### config.mk
export PLATFORM = ihp-sg13g2
export DESIGN_NAME = moving_average_ring
export DESIGN_NICKNAME = d
export VERILOG_FILES = /design/src/rtl/moving_average_ring.sv
export SDC_FILE = /design/constraint.sdc
export NUM_CORES = 1
export LEC_CHECK = 0
export BUFFER_PORTS_ARGS = -buffer_cell sg13g2_buf_4
export CAP_MARGIN = 20
export CELL_PAD_IN_SITES_DETAIL_PLACEMENT = 1
export CELL_PAD_IN_SITES_GLOBAL_PLACEMENT = 2
export CORE_MARGIN = 18
export CORE_UTILIZATION = 47
export CTS_CLUSTER_SIZE = 6
export DETAILED_ROUTE_END_ITERATION = 10
export PLACE_DENSITY_LB_ADDON = 0.1
export SYNTH_ARGS = -nofsm -noshare
export SYNTH_HDL_FRONTEND = slang
export SYNTH_SLANG_ARGS = --single-unit
### constraint.sdc
create_clock -name clk -period 8.8 [get_ports clk]
set_input_delay 1.76 -clock clk [delete_from_list [all_inputs] [get_ports clk]]
set_output_delay 1.76 -clock clk [all_outputs]
set_load 0.1 [all_outputs]
### src/rtl/moving_average_ring.sv
// Ring-buffer moving average over a selectable power-of-two window.
// A running sum is updated per accepted sample, and the output is rounded half up and registered.
module moving_average_ring #(
  parameter int DATA_WIDTH = 16,
  parameter int MAX_LOG2   = 4,
  parameter int WSEL_W     = 3
) (
  input  logic                         clk,
  input  logic                         rst_n,
  input  logic                         enable,
  input  logic                         clear,
  input  logic                         in_valid,
  input  logic signed [DATA_WIDTH-1:0] din,
  input  logic        [WSEL_W-1:0]     win_log2,
  input  logic                         out_mode,
  output logic signed [DATA_WIDTH-1:0] dout,
  output logic                         out_valid,
  output logic                         filling
);

  localparam int DEPTH = 1 << MAX_LOG2;
  localparam int SW    = DATA_WIDTH + MAX_LOG2;
  localparam int CW    = MAX_LOG2 + 1;

  localparam logic [1:0] S_IDLE = 2'd0;
  localparam logic [1:0] S_FILL = 2'd1;
  localparam logic [1:0] S_RUN  = 2'd2;

  localparam logic [WSEL_W-1:0] WIN_MAX = WSEL_W'(MAX_LOG2);

  logic        [DATA_WIDTH-1:0] r_buf [DEPTH];
  logic        [MAX_LOG2-1:0]   r_wptr;
  logic signed [SW-1:0]         r_sum;
  logic        [CW-1:0]         r_count;
  logic        [CW-1:0]         r_dec;
  logic        [1:0]            r_state;
  logic        [WSEL_W-1:0]     r_win;
  logic signed [DATA_WIDTH-1:0] r_dout;
  logic                         r_out_valid;

  logic        [WSEL_W-1:0]     w_win_sel;
  logic        [CW-1:0]         w_n;
  logic                         w_flush;
  logic                         w_accept;
  logic        [MAX_LOG2-1:0]   w_rd;
  logic signed [SW-1:0]         w_din_ext;
  logic signed [SW-1:0]         w_old;
  logic signed [SW-1:0]         w_sum_next;
  logic        [CW-1:0]         w_cnt_inc;
  logic        [CW-1:0]         w_dec_inc;
  logic                         w_enter_run;
  logic                         w_dec_wrap;
  logic                         w_strobe;
  logic signed [SW:0]           w_rnd;
  logic signed [DATA_WIDTH-1:0] w_avg;

  always_comb begin
    w_win_sel   = (win_log2 > WIN_MAX) ? WIN_MAX : win_log2;
    w_n         = CW'(1) << r_win;
    w_flush     = enable & (clear | (w_win_sel != r_win));
    w_accept    = enable & in_valid & ~w_flush;
    // Entry written N accepts ago; when N == DEPTH this is the slot about to be overwritten.
    w_rd        = r_wptr - w_n[MAX_LOG2-1:0];
    w_din_ext   = {{MAX_LOG2{din[DATA_WIDTH-1]}}, din};
    w_old       = '0;
    if (r_state == S_RUN)
      w_old = {{MAX_LOG2{r_buf[w_rd][DATA_WIDTH-1]}}, r_buf[w_rd]};
    w_sum_next  = r_sum + w_din_ext - w_old;
    w_cnt_inc   = r_count + 1'b1;
    w_dec_inc   = r_dec + 1'b1;
    w_enter_run = (r_state != S_RUN) && (w_cnt_inc == w_n);
    w_dec_wrap  = (w_dec_inc == w_n);
    w_strobe    = w_enter_run | ((r_state == S_RUN) & (~out_mode | w_dec_wrap));
    w_rnd       = {w_sum_next[SW-1], w_sum_next} + {{DATA_WIDTH{1'b0}}, (w_n >> 1)};
    w_avg       = DATA_WIDTH'(w_rnd >>> r_win);
  end

  always_ff @(posedge clk) begin
    if (w_accept)
      r_buf[r_wptr] <= din;
  end

  always_ff @(posedge clk or negedge rst_n) begin
    if (!rst_n) begin
      r_wptr      <= '0;
      r_sum       <= '0;
      r_count     <= '0;
      r_dec       <= '0;
      r_state     <= S_IDLE;
      r_win       <= '0;
      r_dout      <= '0;
      r_out_valid <= 1'b0;
    end else if (w_flush) begin
      r_win       <= w_win_sel;
      r_sum       <= '0;
      r_count     <= '0;
      r_dec       <= '0;
      r_state     <= S_IDLE;
      r_out_valid <= 1'b0;
    end else if (w_accept) begin
      r_wptr      <= r_wptr + 1'b1;
      r_sum       <= w_sum_next;
      r_out_valid <= w_strobe;
      if (w_strobe)
        r_dout <= w_avg;
      if (w_enter_run) begin
        r_state <= S_RUN;
        r_count <= w_cnt_inc;
        r_dec   <= '0;
      end else if (r_state == S_RUN) begin
        r_dec <= w_dec_wrap ? '0 : w_dec_inc;
      end else begin
        r_state <= S_FILL;
        r_count <= w_cnt_inc;
      end
    end else begin
      r_out_valid <= 1'b0;
    end
  end

  assign dout      = r_dout;
  assign out_valid = r_out_valid;
  assign filling   = (r_state != S_RUN);

endmodule

Word level (Yosys, flattened, before mapping):

Memory sizes are Yosys's and may differ from the RTL's.
Cells that the tools add are included.

* add/sub/neg operators: 7
* magnitude comparators: 1
* eq/ne operators: 6
* shifts and indexed selects: 2
* mux-type cells: 21
* bitwise operators: 9
* reduce and logical (&&, ||, !) cells: 7

Operators with widths (count)
* $mux 20: 3
* $mux 5: 9
* $add 20x5->21: 1
* $sshr 21x3->16: 1
* $add 20x16->20: 1
* $sub 20x20->20: 1
* $add 5x1->5 const B: 2
* $eq 5x5->1: 2
* $mux 2: 4
* $reduce_and 2->1: 3
* $shl 1x3->5 const A: 1
* $add 4x1->4 const B: 1
* $and 1x1->1: 4
* $mux 1: 4
* $sub 4x4->4: 1
* $gt 3x3->1 const B: 1
* $mux 3: 1
* $ne 3x3->1: 1
* $ne 3x3->1 const B: 1
* $or 1x1->1: 3
* $reduce_and 3->1: 1
* $reduce_bool 3->1: 1
* $eq 2x2->1 const B: 1
* $ne 2x2->1 const B: 1
* 3 further kinds: 4

* register bits: 56
* RAM bits: 256
* input bits: 25
* output and inout port bits: 18
* word-level logic and storage cells: 62
* memories: 1

Memory list
* r_buf: depth 16, bits a word 16, read ports 1, clocked after Yosys merged registers in 0, wr ports 1, line 31 `logic [DATA_WIDTH-1:0] r_buf [DEPTH];`

Logic depth before layout (Yosys ltp):

* word-level depth: 9
* depth in mapped cells: 34
* gate-level depth less buffers: 20

Worst setup path after synthesis:

Ideal clock, no wire load.

* path kind: input port to flip-flop
* start: in din[1]
* end: reg r_dout[15] (netlist: dout[15])
* library setup time: 0.118 ns
* data arrival time: 4.631 ns
* data required time: 8.682 ns
* path slack: 4.051 ns
* stages: 23
* buffers on the path: 5
* cell sequence: buf_1 -> xor2_1 -> o21ai_1 -> nor4_1 -> a221oi_1 -> nand3_1 -> a221oi_1 -> nor2b_2 -> a221oi_1 -> xnor2_1 -> nor2b_2 -> and4_1 -> buf_4 -> nand4_1 -> buf_4 -> nor2_2 -> and4_1 -> buf_8 -> and3_2 -> buf_2 -> mux2_1 -> o21ai_1 -> a21o_1

* word-level cells in the longest chain between the ends: 4

Ends and longest elaborated chain
* start, declared: line 13 `input logic signed [DATA_WIDTH-1:0] din,`
* $add 20x16->20: line 68 `w_sum_next = r_sum + w_din_ext - w_old;`
* $sub 20x20->20: line 68
* $add 20x5->21: line 74 `w_rnd = {w_sum_next[SW-1], w_sum_next} + {{DATA_WIDTH{1'b0}}, (w_n >> 1)};`
* $sshr 21x3->16: line 75 `w_avg = DATA_WIDTH'(w_rnd >>> r_win);`
* end signal, assigned: line 105 `r_dout <= w_avg;`
* end, declared: line 38 `logic signed [DATA_WIDTH-1:0] r_dout;`

No other way between the ends.
A chain may end at the register's enable or synchronous reset.

Worst setup path after layout:

* start: reg r_win[0]
* end: reg r_dout[15] (netlist: dout[15])

* word-level cells in the longest chain between the ends: 7
* elaborated cells on any way between the ends: 19
* classes of those cells: add/sub (3); eq/ne (3); shift (2); mux (1); bitwise (7); reduce/logical (2); memory (1)

Ends and longest elaborated chain
* start, declared: line 37 `logic [WSEL_W-1:0] r_win;`
* start signal, assigned: line 94 `r_win <= w_win_sel;`
* $shl 1x3->5: line 59 `w_n = CW'(1) << r_win;`
* $sub 4x4->4: line 63 `w_rd = r_wptr - w_n[MAX_LOG2-1:0];`
* $mem_v2 16x16
* $mux 20: line 66 `if (r_state == S_RUN)`
* $sub 20x20->20: line 68
* $add 20x5->21: line 74
* $sshr 21x3->16: line 75

Several ways; a longest one is shown, not always the timed one.

==> results.md <==
Timing:
- The worst pin sits at a relative slew slack of 64.2%.
- Summed over all failing endpoints, the final setup total negative slack is 0 ps.
- The number of failing hold endpoints at the final stage was 0.
- The setup-violating endpoint count in the final report is 0.
- The final critical-path required period is slightly below 6000 ps.
- The worst hold slack is 284 ps.
- The maximum achievable frequency is ~170 MHz.
- The transition time at the pin with the least slew margin is 898 ps.
- The least setup slack across all paths after layout is 2920 ps.
- The share of the clock period used by the worst path after layout is between 60% and 70%.
- The number of max-fanout violations in the final report is 0.
- The final max-slew violation count was 0.
- The clock arrives with between 15 and 20 ps of skew.
- Setup repair after global routing left no endpoint under its margin.

Yosys:
- The number of flip-flops and latches in the synthesized netlist is 312.
- Each instance of the synthesized netlist takes up on average 16.9 sq um.
- The cell area that synthesis handed to floorplanning was 0.0355 sq mm.
- For this run, the number of Yosys warnings is 1.
- The top cell type's share of synthesized area is 43.1%.
- The number of different library cells used by synthesis comes to 40.
- The most frequent cell after synthesis is dfrbpq_1.
- Of all cell types, the one taking the most synthesized area is dfrbpq_1.
- By area the synthesized netlist is led by dfrbpq_1 43%, mux2_1 12%, o21ai_1 6.1%.
- The instance count of the mapped netlist is 2,097.
- The most used flip-flop cell after synthesis is dfrbpq_1.
- The commonest cells after synthesis are 312 x dfrbpq_1, 240 x o21ai_1, 237 x mux2_1.
- The share of the Yosys chip area taken by registers is roughly 43%.

Worst setup path:
- The maximum fanout count along the critical path is 8.
- Setup slack on the worst reg-to-reg path comes out at 2920 ps.
- The setup path with the least slack is of type reg -> reg.
- Counting cells, the worst reg-to-reg path comes to 23.
- The critical path data required time is 9040 ps.
- The arrival time at the worst endpoint is 6120 ps.
- The worst setup path is launched from a flop.
- STA classifies the critical path endpoint as a flop.
- The critical path starts at r_win[0].
- The critical path ends at dout[15].
- In this run the critical register-to-register path is launched from r_win[0].
- The endpoint identified for the worst register-to-register timing path is dout[15].

Clock tree:
- The tree is rooted in a buf_8.
- The count of instances resized after the clock tree is built is 0.
- The number of H-tree levels is 3.
- The clock passes through at most 3 buffers.
- Clock-pin slew was measured on the worst setup and hold paths at ~30 ps.
- The buffers inserted during post-CTS setup optimization is 0.
- The number of clock buffers added by TritonCTS is around 60.
- TritonCTS built the clock tree.
- For this design, the sink count on the clock tree is 312.
- Buffers inserted to repair hold after CTS numbered 0.
- The clock reaches the later pin of the worst-skew pair after 360 ps.

Die:
- Across the placement rows, the number of tap cells is 0.
- The number of top-level design ports is 43.
- Once the floorplan was initialized, standard cells occupied 47.6% of the core.
- The vertical die dimension is slightly above 300 microns.
- The die covers 0.0965 sq mm.
- After floorplanning, the core was divided into 72 placement rows.
- The floorplan step defined a core boundary enclosing 0.0746 sq mm.
- The width of the die is 311 microns.

Power:
- The leakage power total is 2200 nW.
- For this design the ratio of total power to cell area is around 130 mW/mm^2.
- The worst-case IR drop observed on VDD is 2430 uV.

Placed design:
- The worst slack after detailed placement is 3060 ps.
- The placed standard-cell area is about 0.037 sq mm.
- The total half-perimeter wirelength after legalization and detailed placement is about 60,000 microns.
- The final RePlAce weighted congestion is 0.467.
- The count of buffers added on input and output ports is 42.

Cells and area:
- The area of all placed cells without fillers is between 0.03 and 0.04 sq mm.
- The layout has 4,828 filler cells.
- The repair_antennas step left the layout with diodes totalling 0.
- In the final layout, the share of cells above drive strength 1 is 5.26%.
- The area added between synthesis and finish is 11.9%.
- After the last flow step, the layout net total stands at 2,400.

Route:
- The number of design-rule violations left by the first detailed-router iteration is 789.
- Dividing the detail-routed via count by the number of cells gives 6.51.
- Summed over all layers, the routed wires come to 77,600 microns.
- The total via count after detailed routing is 15,500.
- For this run, design rule violations remaining after detail routing come to 0.
- After detailed routing, the average wire length per cell comes to roughly 33 microns.
- In this run the remaining antenna-violating nets after routing total 0.
- The number of detailed-route iterations in the first pass is 5.

Flow run:
- Max-cap violations in this run came to 0.

Min path:
- The min-delay analysis places its worst path in the category reg -> reg.

Global route:
- Global routing finished with a remaining overflow of 0.
- The number of antenna violations at the first check in global routing came to 0.
- The first global-routing pass estimated 119,000 microns of wire.
- The number of global-route vias before repair is 16,600.
- Entering global routing, the biggest net connects 9 pins.
- Global routing used 10.4% of the available tracks across all layers.

Status:
- The flow ran to the end, and the final reports show no timing, DRC or antenna violations.
[state kept, by name, summed over array words and instances, names as in the netlist]
| name | count |
|---|---|
| r_sum | 20 |
| r_count | 5 |
| r_dec | 5 |
| r_wptr | 4 |
| dout | 16 |
| r_state | 2 |
| r_win | 3 |
| out_valid | 1 |
| r_buf | 256 |
[metal layers]
| layer | wire, microns | vias to the layer above | share of wire [%] | global-route usage, % |
|---|---|---|---|---|
| Metal4 | 1770 | 2 | 2.3 | 0.368 |
| Metal2 | 40400 | 7308 | 52 | 25.0 |
| Metal5 | 23 | - | 0.030 | 0 |
| Metal3 | 35400 | 245 | 46 | 17.1 |
| Metal1 | - | 7921 | - | - |
[kinds of logic after synthesis]
| kind of cell | share of synthesized area [%] |
|---|---|
| and+or+nand+nor | 15.9 |
| AOI/OAI and AO/OA | 12.8 |
| buffers and inverters | 7.31 |
| DFF | 43.1 |
| muxes | 17.0 |
| xor gates and xnor gates | 3.89 |
| other | 0.0205 |
[layout make-up]
| class | instances | area (sq um) | area share [%] |
|---|---|---|---|
| clock buffers | 65 | 2750 | 6.94 |
| flip-flops and latches | 312 | 15300 | 38.5 |
| repair buffers | 213 | 1850 | 4.66 |
| tie cells | 256 | 1860 | 4.68 |
| inverters | 63 | 354 | 0.892 |
| multi-input cells | 1468 | 17600 | 44.3 |
[worst max-delay path: stages (launching register included)]
cell,delay [ps]
dfrbpq_1,270
nor3_2,290
xnor2_1,490
buf_1,320
buf_1,330
buf_1,300
mux2_1,240
mux2_1,130
a22oi_1,270
and2_1,210
a21oi_1,100
a22oi_1,110
a22oi_1,110
xnor2_1,260
nand3_1,280
a221oi_1,450
and4_1,340
nand4_1,250
nor2_2,150
and4_1,290
a21oi_2,100
mux2_1,150
a221oi_1,170
a21o_1,150
[through the flow]
step / power [mW] / utilization, % / cells
6_report: 5.23 / 53.2 / 2377
5_1_grt: 5.42 / 53.2 / 2377
4_1_cts: 5.23 / 53.2 / 2377
3_5_place_dp: 3.76 / 49.5 / 2312
3_3_place_gp: 3.73 / 49.5 / 2312
2_1_floorplan: 3.49 / - / 2352
[power breakdown]
| group | internal (mW) | total, mW | switching (mW) |
|---|---|---|---|
| clock network | 0.991 | 1.47 | 0.482 |
| logic | 0.682 | 1.45 | 0.772 |
| registers | 2.22 | 2.30 | 0.0836 |
[cells in the final DEF (no fill, tap or decap), drive strengths merged, types with 10 or more instances in the layout]
cell    Yosys  routed
mux2      237     237
nand2b     22      22
a21oi      76      76
a21o       49      49
xnor2      69      69
mux4       45      45
xor2       26      26
a221oi     32      32
dfrbpq    312     312
nand2     235     235
tiehi       1     256
nor2b      20      20
nand3      50      50
buf       253     278
nand3b     10      10
and4       19      19
or3        13      13
nor4       20      20
and3       13      13
o21ai     240     240
nand4      31      31
inv        63      63
nor2       92      92
or2        25      25
nor3       47      47
and2       38      38
a22oi      53      53
[how the worst min path moves through the flow]
stage / from / to / cells after the start / slack [ps]
after global routing: r_buf[15][3] / r_buf[15][3] / 2 / 300
after floorplan: r_buf[0][6] / r_buf[0][6] / 2 / 260
after global placement: r_buf[7][6] / r_buf[7][6] / 2 / 270
final: r_buf[2][4] / r_buf[2][4] / 2 / 280
after detailed placement: r_buf[11][7] / r_buf[11][7] / 2 / 280
after CTS: r_buf[11][7] / r_buf[11][7] / 2 / 280
Power figures use the tool's default switching activity.
